This design was run with a modified .lib file in place of the original IHP SG13G2 PDK's. Gate delays, capacitances and power were changed (see the excerpt below), so these are not the results of the original IHP SG13G2. The PDK's .lef, .gds and wire RC files are unchanged.

$ cat config.mk
export PLATFORM = ihp-sg13g2
export DESIGN_NAME = store_drain_unit
export DESIGN_NICKNAME = d
export VERILOG_FILES = /design/src/rtl/store_drain_unit_pkg.sv /design/src/rtl/drain_watchdog.sv /design/src/rtl/store_drain_unit.sv
export SDC_FILE = /design/constraint.sdc
export NUM_CORES = 1
export LEC_CHECK = 0
export ABC_AREA = 1
export BUFFER_PORTS_ARGS = -buffer_cell sg13g2_buf_2
export CAP_MARGIN = 20
export CORE_MARGIN = 24
export CORE_UTILIZATION = 46
export CTS_BUF_LIST = sg13g2_buf_8 sg13g2_buf_16
export DETAILED_ROUTE_END_ITERATION = 8
export GPL_TIMING_DRIVEN = 0
export LIB_FILES = /design/modified/sg13g2_stdcell_typ_1p20V_25C.lib
export PLACE_DENSITY = 0.89
export SKIP_LAST_GASP = 1
export SLEW_MARGIN = 20
export SYNTH_ARGS = -nofsm -noshare
export SYNTH_HDL_FRONTEND = slang
export SYNTH_SLANG_ARGS = --single-unit
$ cat constraint.sdc
create_clock -name Clk -period 2 [get_ports Clk]
set_input_delay 0.2 -clock Clk [delete_from_list [all_inputs] [get_ports Clk]]
set_output_delay 0.2 -clock Clk [all_outputs]
set_load 0.02 [all_outputs]
$ cat src/rtl/store_drain_unit_pkg.sv
// Shared definitions for the store drain unit.
//   drain_state_e : FSM state encoding
//   mat_e         : memory access type encodings seen on SbToDcdAMat
//   bus_resp_e    : write response encodings seen on BusBResp
package store_drain_unit_pkg;

    typedef enum logic [2:0] {
        StIdle = 3'd0,
        StCwr  = 3'd1,
        StBaw  = 3'd2,
        StBrsp = 3'd3,
        StBack = 3'd4
    } drain_state_e;

    // Only MAT_CC selects the cached path; every other code drains to the bus.
    typedef enum logic [1:0] {
        MAT_SUC = 2'b00,
        MAT_CC  = 2'b01
    } mat_e;

    typedef enum logic [1:0] {
        RESP_OKAY   = 2'b00,
        RESP_EXOKAY = 2'b01,
        RESP_SLVERR = 2'b10,
        RESP_DECERR = 2'b11
    } bus_resp_e;

endpackage

$ cat src/rtl/drain_watchdog.sv
// Bus write-response watchdog.
//   Clk    : clock, rising edge
//   Rest   : asynchronous active-high reset
//   clear  : restart the count from zero (takes priority over enable)
//   enable : count one waiting cycle
//   expire : count has reached all-ones
module drain_watchdog #(
    parameter int unsigned TMO_W = 8
) (
    input  logic Clk,
    input  logic Rest,
    input  logic clear,
    input  logic enable,
    output logic expire
);

    logic [TMO_W-1:0] cnt_q, cnt_d;

    assign expire = &cnt_q;

    // Saturate at all-ones so a stalled enable cannot wrap back to zero.
    always_comb begin
        cnt_d = cnt_q;
        if (clear) begin
            cnt_d = '0;
        end else if (enable && !expire) begin
            cnt_d = cnt_q + TMO_W'(1);
        end
    end

    always_ff @(posedge Clk or posedge Rest) begin
        if (Rest) begin
            cnt_q <= '0;
        end else begin
            cnt_q <= cnt_d;
        end
    end

endmodule

$ cat src/rtl/store_drain_unit.sv
// Store drain unit: takes one retired store at a time from the store buffer and
// writes it either to the D-cache data port (cached MAT) or to the bus (uncached),
// then reports completion of that store-buffer entry with a one-cycle pulse.
//   Clk, Rest            : clock, asynchronous active-high reset
//   SbToDcdA*            : store request from the store buffer
//   DcdToSbSuccess       : request accepted this cycle
//   DcdToSbBackAble/Ptr  : completion pulse and entry index
//   DcWr*                : cached write request / payload / ack
//   BusAw*, BusW*, BusB* : uncached address+data and write-response handshakes
//   DrainErr             : pulse on bus error response or response timeout
module store_drain_unit
    import store_drain_unit_pkg::*;
#(
    parameter int unsigned ADDR_W = 32,
    parameter int unsigned DATA_W = 32,
    parameter int unsigned TMO_W  = 8
) (
    input  logic              Clk,
    input  logic              Rest,
    input  logic              SbToDcdAble,
    input  logic [1:0]        SbToDcdAMat,
    input  logic [2:0]        SbToDcdAPtr,
    input  logic [ADDR_W-1:0] SbToDcdAPhyAddr,
    input  logic [DATA_W-1:0] SbToDcdAPhyDate,
    input  logic [3:0]        SbToDcdAWstrb,
    output logic              DcdToSbSuccess,
    output logic              DcdToSbBackAble,
    output logic [2:0]        DcdToSbBackPtr,
    output logic              DcWrReq,
    output logic [ADDR_W-1:0] DcWrAddr,
    output logic [DATA_W-1:0] DcWrData,
    output logic [3:0]        DcWrStrb,
    input  logic              DcWrAck,
    output logic              BusAwValid,
    input  logic              BusAwReady,
    output logic [ADDR_W-1:0] BusAddr,
    output logic [DATA_W-1:0] BusWData,
    output logic [3:0]        BusWStrb,
    input  logic              BusBValid,
    output logic              BusBReady,
    input  logic [1:0]        BusBResp,
    output logic              DrainErr
);

    drain_state_e      state_q, state_d;
    logic              accept;
    logic [2:0]        ptr_q;
    logic [1:0]        mat_q;
    logic [ADDR_W-1:0] addr_q;
    logic [DATA_W-1:0] data_q;
    logic [3:0]        strb_q;
    logic              wdg_clear, wdg_enable, wdg_expire;

    assign accept = SbToDcdAble && (state_q == StIdle);

    // Count restarts on the AW handshake so the first BRSP cycle sees zero.
    assign wdg_clear  = (state_q == StBaw) && BusAwReady;
    assign wdg_enable = (state_q == StBrsp) && !BusBValid;

    drain_watchdog #(
        .TMO_W (TMO_W)
    ) u_watchdog (
        .Clk    (Clk),
        .Rest   (Rest),
        .clear  (wdg_clear),
        .enable (wdg_enable),
        .expire (wdg_expire)
    );

    always_comb begin
        state_d = state_q;
        unique case (state_q)
            StIdle: begin
                if (SbToDcdAble) begin
                    state_d = (SbToDcdAMat == MAT_CC) ? StCwr : StBaw;
                end
            end
            StCwr: begin
                if (DcWrAck) state_d = StBack;
            end
            StBaw: begin
                if (BusAwReady) state_d = StBrsp;
            end
            StBrsp: begin
                if (BusBValid || wdg_expire) state_d = StBack;
            end
            StBack: begin
                state_d = StIdle;
            end
            default: begin
                state_d = StIdle;
            end
        endcase
    end

    always_ff @(posedge Clk or posedge Rest) begin
        if (Rest) begin
            state_q <= StIdle;
        end else begin
            state_q <= state_d;
        end
    end

    // Request fields are captured once at acceptance; the store buffer may
    // change its inputs freely while the store is draining.
    always_ff @(posedge Clk or posedge Rest) begin
        if (Rest) begin
            ptr_q  <= '0;
            mat_q  <= '0;
            addr_q <= '0;
            data_q <= '0;
            strb_q <= '0;
        end else if (accept) begin
            ptr_q  <= SbToDcdAPtr;
            mat_q  <= SbToDcdAMat;
            addr_q <= SbToDcdAPhyAddr;
            data_q <= SbToDcdAPhyDate;
            strb_q <= SbToDcdAWstrb;
        end
    end

    always_comb begin
        DcdToSbSuccess  = accept;
        // The latched MAT qualifies which port the store may appear on.
        DcWrReq         = (state_q == StCwr) && (mat_q == MAT_CC);
        BusAwValid      = (state_q == StBaw) && (mat_q != MAT_CC);
        BusBReady       = (state_q == StBrsp);
        DcdToSbBackAble = (state_q == StBack);
        DcdToSbBackPtr  = (state_q == StBack) ? ptr_q : 3'd0;
        DrainErr        = 1'b0;
        if (state_q == StBrsp) begin
            // A real response wins over a coincident watchdog expiry.
            DrainErr = BusBValid ? (BusBResp != RESP_OKAY) : wdg_expire;
        end
        DcWrAddr = addr_q;
        DcWrData = data_q;
        DcWrStrb = strb_q;
        BusAddr  = addr_q;
        BusWData = data_q;
        BusWStrb = strb_q;
    end

endmodule

$ cat ihp-sg13g2_excerpts/config.mk
# Some lines of ihp-sg13g2/config.mk
# A value set with ?= is a default, which the design's own settings replace.
export DONT_USE_CELLS += \
sg13g2_lgcp_1 \
sg13g2_sighold \
sg13g2_slgcp_1 \
sg13g2_dfrbp_2
export IO_PLACER_V ?= Metal2
export IO_PLACER_H ?= Metal3
export MIN_ROUTING_LAYER    ?= Metal2
export MAX_ROUTING_LAYER    ?= Metal5
$ cat ihp-sg13g2_excerpts/tech.lef
# Some lines of ihp-sg13g2/lef/sg13g2_tech.lef
LAYER Metal1
  TYPE ROUTING ;
  DIRECTION HORIZONTAL ;
  PITCH 0.42 ;
  WIDTH 0.16 ;
END Metal1
LAYER Metal2
  TYPE ROUTING ;
  DIRECTION VERTICAL ;
  PITCH 0.48 ;
  WIDTH 0.20 ;
END Metal2
LAYER Metal3
  TYPE ROUTING ;
  DIRECTION HORIZONTAL ;
  PITCH 0.42 ;
  WIDTH 0.20 ;
END Metal3
LAYER Metal4
  TYPE ROUTING ;
  DIRECTION VERTICAL ;
  PITCH 0.48 ;
  WIDTH 0.20 ;
END Metal4
LAYER Metal5
  TYPE ROUTING ;
  DIRECTION HORIZONTAL ;
  PITCH 0.42 ;
  WIDTH 0.20 ;
END Metal5
# Some lines of ihp-sg13g2/lef/sg13g2_stdcell.lef
SITE CoreSite
  CLASS CORE ;
  SIZE 0.48 BY 3.78 ;
END CoreSite
$ cat ihp-sg13g2_excerpts/setRC.tcl
# Some lines of ihp-sg13g2/setRC.tcl
# kohm/um and pF/um, for estimates until the routed wires are extracted.
set_layer_rc -layer Metal2 -resistance 2.53519E-03 -capacitance 1.69121E-04
set_layer_rc -layer Metal3 -resistance 1.54329E-03 -capacitance 1.82832E-04
set_layer_rc -layer Metal4 -resistance 6.31424E-04 -capacitance 1.66454E-04
set_layer_rc -layer Metal5 -resistance 6.84051E-04 -capacitance 8.57431E-05
set_wire_rc -signal -resistance 2.07259E-03 -capacitance 1.73072E-04
set_wire_rc -clock -resistance 2.48603E-03 -capacitance 1.44812E-04
$ cat ihp-sg13g2_excerpts/modified/cells.lib
/* Modified .lib (not the original IHP SG13G2 values) */
/* Excerpt of the modified library that the flow read. It holds, for a selection of cell families,
   the type with the most total area after synthesis of the first run. It also covers part of the
   worst setup path after synthesis of the first run. Delay tables are given for some arcs of that
   path, cut to the rows and columns near its slews and loads. Further tables are examples, with
   their first few index points only. Other cells, attributes and tables are omitted. */
/* /design/modified/sg13g2_stdcell_typ_1p20V_25C.lib (modified) */
library (sg13g2_stdcell_typ_1p20V_25C) {
  delay_model : table_lookup;
  capacitive_load_unit (1,pf);
  leakage_power_unit : "1pW";
  time_unit : "1ns";
  voltage_unit : "1V";
  input_threshold_pct_fall : 50;
  input_threshold_pct_rise : 50;
  nom_voltage : 1.2;
  output_threshold_pct_fall : 50;
  output_threshold_pct_rise : 50;
  slew_lower_threshold_pct_fall : 20;
  slew_lower_threshold_pct_rise : 20;
  slew_upper_threshold_pct_fall : 80;
  slew_upper_threshold_pct_rise : 80;
  power_lut_template (POWER_7x7ds1) {
    variable_1 : input_transition_time;
    variable_2 : total_output_net_capacitance;
  }
  lu_table_template (TIMING_DELAY_7x7ds1) {
    variable_1 : input_net_transition;
    variable_2 : total_output_net_capacitance;
  }
  power_lut_template (passive_POWER_7x1ds1) {
    variable_1 : input_transition_time;
  }
  cell (sg13g2_a21oi_1) {
    area : 9.072;
    cell_leakage_power : 163.702;
    pin (Y) {
      direction : "output";
      function : "!((A1*A2)+B1)";
    }
    pin (A1) {
      direction : "input";
      capacitance : 0.00213988;
      rise_capacitance : 0.00212;
      fall_capacitance : 0.00215976;
    }
    pin (A2) {
      direction : "input";
      capacitance : 0.00216514;
      rise_capacitance : 0.00219803;
      fall_capacitance : 0.00213224;
    }
    pin (B1) {
      direction : "input";
      capacitance : 0.00204359;
      rise_capacitance : 0.00209365;
      fall_capacitance : 0.00199353;
    }
  }
  cell (sg13g2_a21oi_2) {
    area : 14.5152;
    pin (Y) {
      direction : "output";
      function : "!((A1*A2)+B1)";
      timing () {
        related_pin : "A1";
        timing_sense : negative_unate;
        timing_type : combinational;
        cell_fall (TIMING_DELAY_7x7ds1) {
          index_1 ("0.0186, 0.0966");
          index_2 ("0.001, 0.0468");
          values ( \
            "0.0231005, 0.0855226", \
            "0.0407833, 0.112422" \
          );
        }
      }
    }
    pin (A1) {
      direction : "input";
      capacitance : 0.00412726;
      rise_capacitance : 0.00408826;
      fall_capacitance : 0.00416625;
    }
    pin (A2) {
      direction : "input";
      capacitance : 0.004317;
      rise_capacitance : 0.00438167;
      fall_capacitance : 0.00425233;
    }
    pin (B1) {
      direction : "input";
      capacitance : 0.00400448;
      rise_capacitance : 0.00410497;
      fall_capacitance : 0.00390398;
    }
  }
  cell (sg13g2_buf_1) {
    area : 7.2576;
    cell_leakage_power : 173.198;
    pin (X) {
      direction : "output";
      function : "A";
      timing () {
        related_pin : "A";
        timing_sense : positive_unate;
        timing_type : combinational;
        cell_rise (TIMING_DELAY_7x7ds1) {
          index_1 ("0.0186, 0.0966, 0.174");
          index_2 ("0.001, 0.0234, 0.039");
          values ( \
            "0.0412517, 0.0957114, 0.13188", \
            "0.0688687, 0.123859, 0.160086", \
            "0.086144, 0.141747, 0.177905" \
          );
        }
      }
      internal_power () {
        related_pin : "A";
        rise_power (POWER_7x7ds1) {
          index_1 ("0.0186, 0.0966, 0.174");
          index_2 ("0.001, 0.0234, 0.039");
          values ( \
            "0.00617157, 0.00661437, 0.006603", \
            "0.00587849, 0.00624144, 0.00632438", \
            "0.00591952, 0.00618578, 0.00619509" \
          );
        }
      }
    }
    pin (A) {
      direction : "input";
      capacitance : 0.00187861;
      rise_capacitance : 0.00190297;
      fall_capacitance : 0.00185426;
    }
  }
  cell (sg13g2_dfrbpq_1) {
    area : 48.9888;
    cell_leakage_power : 500.306;
    pin (Q) {
      direction : "output";
      function : "IQ";
      timing () {
        related_pin : "CLK";
        timing_sense : non_unate;
        timing_type : rising_edge;
        cell_rise (TIMING_DELAY_7x7ds1) {
          index_1 ("0.0186, 0.0966, 0.174");
          index_2 ("0.001, 0.0234, 0.039");
          values ( \
            "0.161001, 0.228203, 0.272818", \
            "0.199699, 0.267493, 0.312228", \
            "0.226139, 0.293807, 0.338531" \
          );
        }
      }
    }
    pin (CLK) {
      direction : "input";
      capacitance : 0.00221574;
      rise_capacitance : 0.00237548;
      fall_capacitance : 0.00202938;
      internal_power () {
        rise_power (passive_POWER_7x1ds1) {
          index_1 ("0.0186, 0.0966");
          values ( \
            "0.0159074, 0.0153511" \
          );
        }
      }
    }
    pin (D) {
      direction : "input";
      capacitance : 0.0011357;
      rise_capacitance : 0.00112762;
      fall_capacitance : 0.00114378;
    }
    pin (RESET_B) {
      direction : "input";
      capacitance : 0.00406933;
      rise_capacitance : 0.00407727;
      fall_capacitance : 0.0040627;
    }
    ff (IQ,IQN) {
      clear : "RESET_B'";
      clocked_on : "CLK";
      next_state : "D";
    }
  }
  cell (sg13g2_inv_1) {
    area : 5.4432;
    cell_leakage_power : 66.7834;
    pin (Y) {
      direction : "output";
      function : "!(A)";
      timing () {
        related_pin : "A";
        timing_sense : negative_unate;
        timing_type : combinational;
        cell_rise (TIMING_DELAY_7x7ds1) {
          index_1 ("0.0186, 0.0966, 0.174");
          index_2 ("0.001, 0.0234");
          values ( \
            "0.0213873, 0.0882928", \
            "0.0414267, 0.132474", \
            "0.0514377, 0.167471" \
          );
        }
      }
    }
    pin (A) {
      direction : "input";
      capacitance : 0.00295347;
      rise_capacitance : 0.00300678;
      fall_capacitance : 0.00290018;
    }
  }
  cell (sg13g2_mux2_1) {
    area : 18.144;
    cell_leakage_power : 179.827;
    pin (X) {
      direction : "output";
      function : "(!S*A0)+(S*A1)";
      timing () {
        related_pin : "A0";
        timing_sense : positive_unate;
        timing_type : combinational;
        cell_rise (TIMING_DELAY_7x7ds1) {
          index_1 ("0.0186, 0.0966, 0.174");
          index_2 ("0.001, 0.0234, 0.039");
          values ( \
            "0.0575442, 0.108982, 0.141314", \
            "0.0834113, 0.135091, 0.167494", \
            "0.101014, 0.153344, 0.185851" \
          );
        }
      }
      internal_power () {
        related_pin : "S";
        rise_power (POWER_7x7ds1) {
          index_1 ("0.0186, 0.0966");
          index_2 ("0.001, 0.0234, 0.039");
          values ( \
            "0.00707988, 0.00737675, 0.0073982", \
            "0.00700864, 0.00729045, 0.007336" \
          );
        }
      }
    }
    pin (A0) {
      direction : "input";
      capacitance : 0.00250249;
      rise_capacitance : 0.00254071;
      fall_capacitance : 0.00246427;
    }
    pin (A1) {
      direction : "input";
      capacitance : 0.00259615;
      rise_capacitance : 0.00263421;
      fall_capacitance : 0.00255809;
    }
    pin (S) {
      direction : "input";
      capacitance : 0.00454528;
      rise_capacitance : 0.00458693;
      fall_capacitance : 0.00450363;
    }
  }
  cell (sg13g2_nand2_1) {
    area : 7.2576;
    cell_leakage_power : 59.3093;
    pin (Y) {
      direction : "output";
      function : "!(A*B)";
    }
    pin (A) {
      direction : "input";
      capacitance : 0.00265506;
      rise_capacitance : 0.00269343;
      fall_capacitance : 0.00261668;
    }
    pin (B) {
      direction : "input";
      capacitance : 0.00273987;
      rise_capacitance : 0.00284835;
      fall_capacitance : 0.00263138;
    }
  }
  cell (sg13g2_nand2_2) {
    area : 10.8864;
    pin (Y) {
      direction : "output";
      function : "!(A*B)";
      timing () {
        related_pin : "A";
        timing_sense : negative_unate;
        timing_type : combinational;
        cell_fall (TIMING_DELAY_7x7ds1) {
          index_1 ("0.0186, 0.0966");
          index_2 ("0.001, 0.0468");
          values ( \
            "0.02304, 0.106644", \
            "0.0403913, 0.141005" \
          );
        }
      }
      timing () {
        related_pin : "B";
        timing_sense : negative_unate;
        timing_type : combinational;
        cell_fall (TIMING_DELAY_7x7ds1) {
          index_1 ("0.0186, 0.0966");
          index_2 ("0.001, 0.0468");
          values ( \
            "0.027838, 0.110544", \
            "0.0476051, 0.141227" \
          );
        }
      }
    }
    pin (A) {
      direction : "input";
      capacitance : 0.00514429;
      rise_capacitance : 0.00522948;
      fall_capacitance : 0.00505911;
    }
    pin (B) {
      direction : "input";
      capacitance : 0.00525608;
      rise_capacitance : 0.00547613;
      fall_capacitance : 0.00503603;
    }
  }
  cell (sg13g2_nor2_1) {
    area : 7.2576;
    cell_leakage_power : 60.5342;
    pin (Y) {
      direction : "output";
      function : "!(A+B)";
    }
    pin (A) {
      direction : "input";
      capacitance : 0.00297987;
      rise_capacitance : 0.00295194;
      fall_capacitance : 0.0030078;
    }
    pin (B) {
      direction : "input";
      capacitance : 0.00286068;
      rise_capacitance : 0.00293291;
      fall_capacitance : 0.00278843;
    }
  }
  cell (sg13g2_nor3_1) {
    area : 9.072;
    pin (Y) {
      direction : "output";
      function : "!(A+B+C)";
      timing () {
        related_pin : "C";
        timing_sense : negative_unate;
        timing_type : combinational;
        cell_rise (TIMING_DELAY_7x7ds1) {
          index_1 ("0.0186, 0.0966");
          index_2 ("0.001, 0.0234");
          values ( \
            "0.038479, 0.179132", \
            "0.0559496, 0.199724" \
          );
        }
      }
    }
    pin (A) {
      direction : "input";
      capacitance : 0.00295076;
      rise_capacitance : 0.00291073;
      fall_capacitance : 0.00299078;
    }
    pin (B) {
      direction : "input";
      capacitance : 0.00296181;
      rise_capacitance : 0.0029524;
      fall_capacitance : 0.00297124;
    }
    pin (C) {
      direction : "input";
      capacitance : 0.00284078;
      rise_capacitance : 0.00291666;
      fall_capacitance : 0.00276491;
    }
  }
  cell (sg13g2_nor3_2) {
    area : 16.3296;
    pin (Y) {
      direction : "output";
      function : "!(A+B+C)";
      timing () {
        related_pin : "C";
        timing_sense : negative_unate;
        timing_type : combinational;
        cell_rise (TIMING_DELAY_7x7ds1) {
          index_1 ("0.0186, 0.0966");
          index_2 ("0.001, 0.0468");
          values ( \
            "0.0324085, 0.177468", \
            "0.0486692, 0.197987" \
          );
        }
      }
    }
    pin (A) {
      direction : "input";
      capacitance : 0.0056445;
      rise_capacitance : 0.00558003;
      fall_capacitance : 0.00570896;
    }
    pin (B) {
      direction : "input";
      capacitance : 0.00563676;
      rise_capacitance : 0.00563515;
      fall_capacitance : 0.00563837;
    }
    pin (C) {
      direction : "input";
      capacitance : 0.00546041;
      rise_capacitance : 0.00562829;
      fall_capacitance : 0.00529253;
    }
  }
  cell (sg13g2_o21ai_1) {
    area : 9.072;
    cell_leakage_power : 195.026;
    pin (Y) {
      direction : "output";
      function : "!((A1+A2)*B1)";
      timing () {
        related_pin : "A1";
        timing_sense : negative_unate;
        timing_type : combinational;
        cell_rise (TIMING_DELAY_7x7ds1) {
          index_1 ("0.0186, 0.0966, 0.174");
          index_2 ("0.001, 0.0234");
          values ( \
            "0.0414417, 0.138649", \
            "0.0591159, 0.15874", \
            "0.0706081, 0.175934" \
          );
        }
      }
    }
    pin (A1) {
      direction : "input";
      capacitance : 0.00320297;
      rise_capacitance : 0.00329097;
      fall_capacitance : 0.00311497;
    }
    pin (A2) {
      direction : "input";
      capacitance : 0.00317357;
      rise_capacitance : 0.00335116;
      fall_capacitance : 0.00299598;
    }
    pin (B1) {
      direction : "input";
      capacitance : 0.00304915;
      rise_capacitance : 0.00313464;
      fall_capacitance : 0.00296366;
    }
  }
  cell (sg13g2_xnor2_1) {
    area : 14.5152;
    cell_leakage_power : 220.087;
    pin (Y) {
      direction : "output";
      function : "!(A^B)";
      timing () {
        related_pin : "A";
        timing_sense : non_unate;
        timing_type : combinational;
        cell_rise (TIMING_DELAY_7x7ds1) {
          index_1 ("0.0186, 0.0966, 0.174");
          index_2 ("0.001, 0.0234");
          values ( \
            "0.055484, 0.190143", \
            "0.0835766, 0.222955", \
            "0.101028, 0.251294" \
          );
        }
      }
    }
    pin (A) {
      direction : "input";
      capacitance : 0.00601532;
      rise_capacitance : 0.00605083;
      fall_capacitance : 0.0059798;
    }
    pin (B) {
      direction : "input";
      capacitance : 0.00544449;
      rise_capacitance : 0.00546728;
      fall_capacitance : 0.0054217;
    }
  }
}
Results with the modified .lib:
# The excerpt's cells in the synthesized netlist of the first run
[synth_cell_usage]
columns = ["cell", "count", "area_um2"]
rows = [
  ["dfrbpq_1", 84, 4115.1],
  ["mux2_1", 68, 1233.8],
  ["buf_1", 68, 493.5],
  ["nand2_1", 31, 225.0],
  ["inv_1", 22, 119.8],
  ["nor2_1", 16, 116.1],
  ["nor3_2", 4, 65.3],
  ["a21oi_1", 7, 63.5],
  ["nor3_1", 7, 63.5],
  ["o21ai_1", 6, 54.4],
  ["a21oi_2", 2, 29.0],
  ["nand2_2", 2, 21.8],
  ["xnor2_1", 1, 14.5],
  ["other types (7)", 16, 292.1],
  ["total", 334, 6907.4],
]

# Cell delays on the worst setup path before layout of the first run
# No wires, ideal clock.
[synth_launch]
path_type = "register -> output"
launch_clock_arrival_ns = 0.0000
[synth_path_arcs]
columns = ["cell", "pins", "edge_in_out", "input_transition_ns", "load_pF", "arc_delay_ns", "t_out_ns"]
rows = [
  ["dfrbpq_1", "CLK to Q", "rise to rise", 0.0000, 0.0160, 0.1966, 0.1966],
  ["nand2_2", "B to Y", "rise to fall", 0.0768, 0.0137, 0.0678, 0.2644],
  ["nor3_2", "C to Y", "fall to rise", 0.0502, 0.0111, 0.0714, 0.3357],
  ["nand2_2", "A to Y", "rise to fall", 0.0762, 0.0137, 0.0624, 0.3982],
  ["nor3_2", "C to Y", "fall to rise", 0.0509, 0.0100, 0.0679, 0.4661],
  ["a21oi_2", "A1 to Y", "rise to fall", 0.0716, 0.0091, 0.0472, 0.5134],
  ["nor3_1", "C to Y", "fall to rise", 0.0348, 0.0200, 0.1620, 0.6753],
]
[synth_path_end]
arrival_time_ns = 0.6753
required_ns = 1.8000
path_slack_ns = 1.1247

Results with the modified .lib:
==> metrics, run 1 <==
worst-case clock buffer depth=2; CP dominant cell by count=buf_8; Crit-path slowest cell=dfrbpq_1; Via Count=roughly 3,100; Slew HR=92.53%; warning count from the yosys run=1; largest net degree at the start of global routing=17; worst reg2reg startpoint=state_q[1]; CTS tree=done; pwr dens=between 1000 and 1500 mW/mm^2; Pre-Repair DR Iteration Count=4; clk_skew=slightly below 0.006 ns; 1st-iter DRT viols=about 220; root buffer cell=buf_8; Setup CP Type=reg -> out; multi-input logic area=0.001956 sq mm; Die X-Extent=170.5 microns; Post-Syn Area=0.006907 sq mm; hold path depth=3; Worst EP arrival=about 1.2 ns; Total GRT Usage=~8.6%; Post-Place Cells=just under 600; vias per cell=5.136; fmax=slightly above 700 MHz; synth top area cells=dfrbpq_1 (60%), mux2_1 (18%), buf_1 (7.1%); CP peak stage delay=0.22 ns; Clock Latency Late Sink=roughly 0.21 ns; initial antenna violation count=0; Port-buffer cells=roughly 230; Top Family by Delay on Critical Path=buffers and inverters; Synth Register Bits=between 80 and 90; RSZ-0062 raised after global routing=no; fin crit share=70.09%; Final Max Slew Viols=0; instance area at placement=between 0.009 and 0.01 sq mm; failing checks=max-fanout violations; largest area contributor in the synthesized netlist=dfrbpq_1; clk sink count=84; global-route wire length before repair=approximately 27 mm; worst reg2reg setup slack=0.77 ns; Remaining DRCs=0; Post-Syn Nets=approximately 420; Required @ worst endpoint=between 1.5 and 2 ns; worst hold path startpoint=SbToDcdAPtr[0]; Core Footprint=~0.014 sq mm; Worst Hold End=ptr_q[0]; WL per Instance=31.24 microns; Num CTS Buffers=17; pin slew with the least headroom to its limit=between 0.15 and 0.2 ns; post-route ant nets=0; count leader, synth=dfrbpq_1; n_diodes=0; die area=roughly 0.029 sq mm; cts hold-fix bufs=0; max-capacitance violation count=0; Post-Layout Cell Count=~600; Yosys top cell area share=59.57%; final hold violation count=0; Starting Density=between 40% and 50%; final instance area=0.009923 sq mm; layout cell share with drive strength beyond 1=between 40 and 50%; Congestion Overflow GR=0; CTS resizes=0; H-tree levels=4; worst-path fanout max=8; nets=about 700; Tightest Hold Check Type=in -> reg; outcome=finished with violations; WL final=19.06 mm; num tapcells=0; CP Launch Type=flop; synthesis-to-layout area growth=43.66%; Post-Syn Instances=334; Worst-path clk slew=around 0.02 ns; Leak Pwr=446.5 nW; Worst IR Drop VDD=~25 mV; Final Setup Violations=0; # rows=31; chip height=between 150 and 200 microns; syn avg cell area=20.68 sq um; post-synth cell types=20; Critical path buffers and inverters=6; max-fanout violation count=1; R2R cell count=10; worst reg2reg endpoint=ptr_q[2]; vias in the first global route=3,262; Min Clock Period, post-route=roughly 1.4 ns; Final Wtd Congestion=about 0.65; post-CTS setup buffer count=0; post-detailed-placement half-perimeter wirelength=15.71 mm; Fill cells=634; Main synth FF type=dfrbpq_1; post-synthesis sequential area ratio=about three fifths; worst hold margin=roughly 0.12 ns; boundary pin count=226; cell chain of the critical path=nor3_2 -> inv_1 -> nor2_1 -> buf_8 -> buf_8 -> buf_1 -> buf_8 -> buf_2; register area=0.004115 sq mm; top cells by instance count after synthesis=dfrbpq_1 (84), buf_1 (68), mux2_1 (68); crit end category=output port
cell families after synthesis:
group	Yosys count	share of synthesized area (%)
buffers and inverters	100	12.11
DFF	84	59.57
muxes	68	17.86
and+or+nand+nor	65	7.906
AOI/OAI and AO/OA	15	2.128
xor gates and xnor gates	2	0.4203
sequential cells by signal, indices dropped and copies added (netlist names):
register and count:
BusAddr 32, BusWData 32, BusWStrb 4, u_watchdog.cnt_q 8, mat_q 2, ptr_q 3
state_q 3
tightest hold or removal path, cell delays in order:
cell and delay [ns]:
buf_2 0.05, nand2_1 0.03, o21ai_1 0.02
layer usage:
metal	wire length [microns]	vias to the layer above	track usage, %
Metal3	7540	41	11.95
Metal4	378	0	0.2021
Metal1	-	1643	-
Metal5	0	-	0
Metal2	11140	1449	23.76
power by group:
group / internal [mW] / switching [mW]
clock network: 1.30 / 0.480
logic: 1.58 / 1.74
registers: 4.84 / 0.343
cell type report:
cell class              count  area share [%]
inverters                  23           1.317
multi-input cells         150           19.71
clock inverters            12          0.6583
clock buffers              17           7.552
flip-flops and latches     84           41.47
repair buffers            247           22.18
plain buffers              77           7.113
cell usage in the layout, fill, tap and decap left out:
cell type,count
xnor2_1,1
buf_1,90
nor2_2,1
nor4_1,1
buf_16,16
mux2_1,68
a21oi_1,7
o21ai_1,6
nor3_1,7
buf_2,225
dfrbpq_1,84
xor2_1,1
buf_8,10
nor2_1,16
nand2b_2,1
inv_4,1
nand2_1,31
nand2_2,2
nor2b_1,2
a21oi_2,2
inv_1,34
nor3_2,4
how the worst max path moves through the flow:
stage,start,to,slack (ns),cells past startpoint
after floorplan,Rest,BusAddr[0],0.36,1
after global placement,Rest,BusAddr[18],-0.19,2
after detailed placement,Rest,BusAddr[21],0.76,6
after CTS,state_q[1],DcdToSbSuccess,0.59,8
after global routing,state_q[1],DcdToSbSuccess,0.53,8
final,state_q[1],DcdToSbSuccess,0.60,8
through the flow:
stage | TNS [ns] | total power, mW | utilization [%] | setup WS (ns)
CTS | 0 | 10.36 | 69.18 | 0.5936
global placement | -15.25 | 8.409 | 62.39 | -0.1930
detailed placement | 0 | 8.524 | 63.50 | 0.7586
finish | 0 | 10.29 | 69.18 | 0.5982
global route | 0 | 10.68 | 69.18 | 0.5262
floorplan | 0 | 7.007 | - | 0.3595
Power figures use the tool's default switching activity.
==> inputs of run 2 (changes only) <==
--- a/config.mk
+++ b/config.mk
@@ -9,12 +9,12 @@
 export BUFFER_PORTS_ARGS = -buffer_cell sg13g2_buf_2
 export CAP_MARGIN = 20
 export CORE_MARGIN = 24
-export CORE_UTILIZATION = 46
+export CORE_UTILIZATION = 42
 export CTS_BUF_LIST = sg13g2_buf_8 sg13g2_buf_16
 export DETAILED_ROUTE_END_ITERATION = 8
 export GPL_TIMING_DRIVEN = 0
 export LIB_FILES = /design/modified/sg13g2_stdcell_typ_1p20V_25C.lib
-export PLACE_DENSITY = 0.89
+export PLACE_DENSITY = 0.86
 export SKIP_LAST_GASP = 1
 export SLEW_MARGIN = 20
 export SYNTH_ARGS = -nofsm -noshare
==> constraint.sdc (replaced) <==
create_clock -name Clk -period 1.1 [get_ports Clk]
set_input_delay 0.11 -clock Clk [delete_from_list [all_inputs] [get_ports Clk]]
set_output_delay 0.11 -clock Clk [all_outputs]
set_load 0.02 [all_outputs]
Results with the modified .lib:
==> metrics, run 2 (synthesized netlist as in run 1, its figures left out) <==
outcome=finished with violations; failing checks=max-fanout violations; 1st-iter DRT viols=139 (-37%); Metal2 Usage GRT=21.36% (-2.4 points); worst reg2reg endpoint=u_watchdog.cnt_q[5]; Via Count=3,216 (+2.6%); CP dominant cell by count=buf_1; synthesis-to-layout area growth=47.07%; fmax=approximately 950 MHz; H-tree levels=4 (unchanged); clock network power share=17.1% (-0.2 points); Final Max Slew Viols=0 (unchanged); Congestion Overflow GR=0 (unchanged); Place WS=-0.1307 ns (-0.8893 ns); Starting Density=43.21% (-5.0 points); total power=18.87 mW (+83%); switching power=4.674 mW (+83%); root buffer cell=buf_8; chip height=176.2 microns (+3.3%); die area=0.03106 sq mm (+6.8%); initial antenna violation count=0 (unchanged); switching part of the total power=24.77% (-0.11 points); worst-case clock buffer depth=2 (unchanged); R2R cell count=14 (+4); Remaining DRCs=0 (unchanged); worst hold path startpoint=SbToDcdAPtr[1]; Fin Setup TNS=0 ns (unchanged); Final Wtd Congestion=0.6225 (-3.5%); worst reg2reg setup slack=0.05 ns (-0.72 ns); commonest non-fill, non-tap cells in the layout=buf_2 (231), buf_1 (101), dfrbpq_1 (78); final hold violation count=0 (unchanged); Crit-path slowest cell=dfrbpq_2; WL per Instance=30.51 microns (-2.3%); Tightest Hold Check Type=in -> reg; n_diodes=0 (unchanged); CP Launch Type=flop; max-capacitance violation count=0 (unchanged); Slew HR=93.05% (+0.53 points); Fill cells=791 (+25%); vias in the first global route=3,348 (+2.6%); max-fanout violation count=1 (unchanged); nets=701 (+2.9%); Metal3 Use GR=11.85% (-0.10 points); Port-buffer cells=225 (unchanged); WL final=19.22 mm (+0.88%); Die X-Extent=176.2 microns (+3.3%); # rows=33 (+6.5%); Total GRT Usage=8.037% (-0.61 points); Internal=14.19 mW (+84%); CTS tree=done; Core Footprint=0.01599 sq mm (+11%); cts hold-fix bufs=0 (unchanged); Metal4 GRT Util=0.04365% (-0.16 points); cell chain of the critical path=nand2_2 -> nor3_2 -> nand2_2 -> buf_1 -> buf_1 -> buf_1 -> buf_1 -> buf_1 -> buf_1 -> inv_1 -> nor2_1 -> nor2_1 -> nand2_1 -> nand2_1; Flop pwr share=49.9% (-0.5 points); largest net degree at the start of global routing=17 (unchanged); Pre-Repair DR Iteration Count=4 (unchanged); Worst-path clk slew=0.02 ns (about the same); crit end category=flop; Min Clock Period, post-route=approximately 1.0 ns; num tapcells=0 (unchanged); hold path depth=3 (unchanged); Worst Hold End=ptr_q[1]; Setup CP Type=reg -> reg; layout cell share with drive strength beyond 1=44.76% (+1.8 points); power share of the combinational group=33.0% (+0.8 points); busiest grt layer=Metal2; Worst EP arrival=1.14 ns (-0.06 ns); worst-path fanout max=4 (-4); Worst Setup Slack, final=0.05014 ns (-0.5480 ns); pwr dens=1857 mW/mm^2 (+79%); CP peak stage delay=0.19 ns (-0.03 ns); global-route wire length before repair=27.01 mm (-0.64%); commonest non-fill, non-tap cell in the layout=buf_2; Clock Latency Late Sink=0.21 ns (about the same); post-detailed-placement half-perimeter wirelength=15.84 mm (+0.84%); pin slew with the least headroom to its limit=0.1742 ns (-0.01320 ns); Final Setup Violations=0 (unchanged); Leak Pwr=546.3 nW (+22%); clk_skew=0.001891 ns (-0.004076 ns); worst reg2reg startpoint=u_watchdog.cnt_q[1]; Worst IR Drop VDD=19.55 mV (-22%); post-route ant nets=0 (unchanged); boundary pin count=226 (unchanged); Required @ worst endpoint=1.19 ns (-0.61 ns); vias per cell=5.105 (-0.61%); fin crit share=~95%; Num CTS Buffers=17 (unchanged); clk sink count=84 (unchanged)
==> run 2: cell count changes in the layout (fill, tap and decap cells not counted), moves of 3 or more <==
| cell | previous run | this run |
|---|---|---|
| buf_1 | 90 | 101 |
| buf_2 | 225 | 231 |
| dfrbpq_1 | 84 | 78 |
| dfrbpq_2 | 0 | 6 |
| buf_8 | 10 | 13 |
| inv_1 | 34 | 31 |
| inv_2 | 0 | 3 |
==> run 2: worst max-delay path by stage <==
stage                   startpoint                  end  slack, ns
6_report       u_watchdog.cnt_q[1]  u_watchdog.cnt_q[5]       0.05
5_1_grt        u_watchdog.cnt_q[2]  u_watchdog.cnt_q[5]      -0.03
4_1_cts                 state_q[0]       DcdToSbSuccess      0.009
3_5_place_dp            state_q[1]       DcdToSbSuccess      -0.13
3_3_place_gp                  Rest  u_watchdog.cnt_q[7]      -0.16
2_1_floorplan                 Rest           BusAddr[0]       0.17
==> run 2: critical path, delay by kind of cell, from the launching register on <==
| family | cells | cell delay [ns] |
|---|---|---|
| flip-flops | 1 | 0.19 |
| buffers and inverters | 7 | 0.38 |
| AND/OR/NAND/NOR | 7 | 0.38 |
==> run 2: power by group through the flow <==
stage	Combinational, mW	Sequential, mW	Clock, mW
finish	6.23	9.41	3.23
CTS	6.18	9.42	3.27
global route	6.61	9.55	3.40
floorplan	2.72	10.0	0
detailed placement	6.05	9.46	0
global placement	5.87	9.40	0
==> run 2: cell type report <==
class / count / area, sq um / area share (%)
multi-input cells: 150 / 1970 / 19.40
clock buffers: 17 / 749.3 / 7.376
flip-flops and latches: 84 / 4126 / 40.61
repair buffers: 267 / 2406 / 23.68
inverters: 23 / 136.1 / 1.340
plain buffers: 77 / 705.8 / 6.948
clock inverters: 12 / 65.32 / 0.6430
==> run 2: through the flow <==
step	std cells	instance area [sq um]	hold slack [ns]	utilization, %
5_1_grt	630	10160	0.02233	63.55
3_5_place_dp	581	9110	0.2443	56.99
6_report	630	10160	0.03090	63.55
4_1_cts	614	10000	0.02255	62.57
2_1_floorplan	334	6909	0.1882	-
3_3_place_gp	559	8950	0.2430	55.99
==> run 2: layer usage <==
| layer | up-vias | wire length (microns) |
|---|---|---|
| Metal5 | - | 0 |
| Metal4 | 0 | 277 |
| Metal3 | 48 | 7712 |
| Metal2 | 1495 | 11230 |
| Metal1 | 1673 | - |
==> run 2: what timing repair did <==
item,CTS,global route
gates cloned,0,0
gates resized for setup,10,13
pin swaps,1,5
setup buffers,4,16
endpoints found under the setup margin,11,58
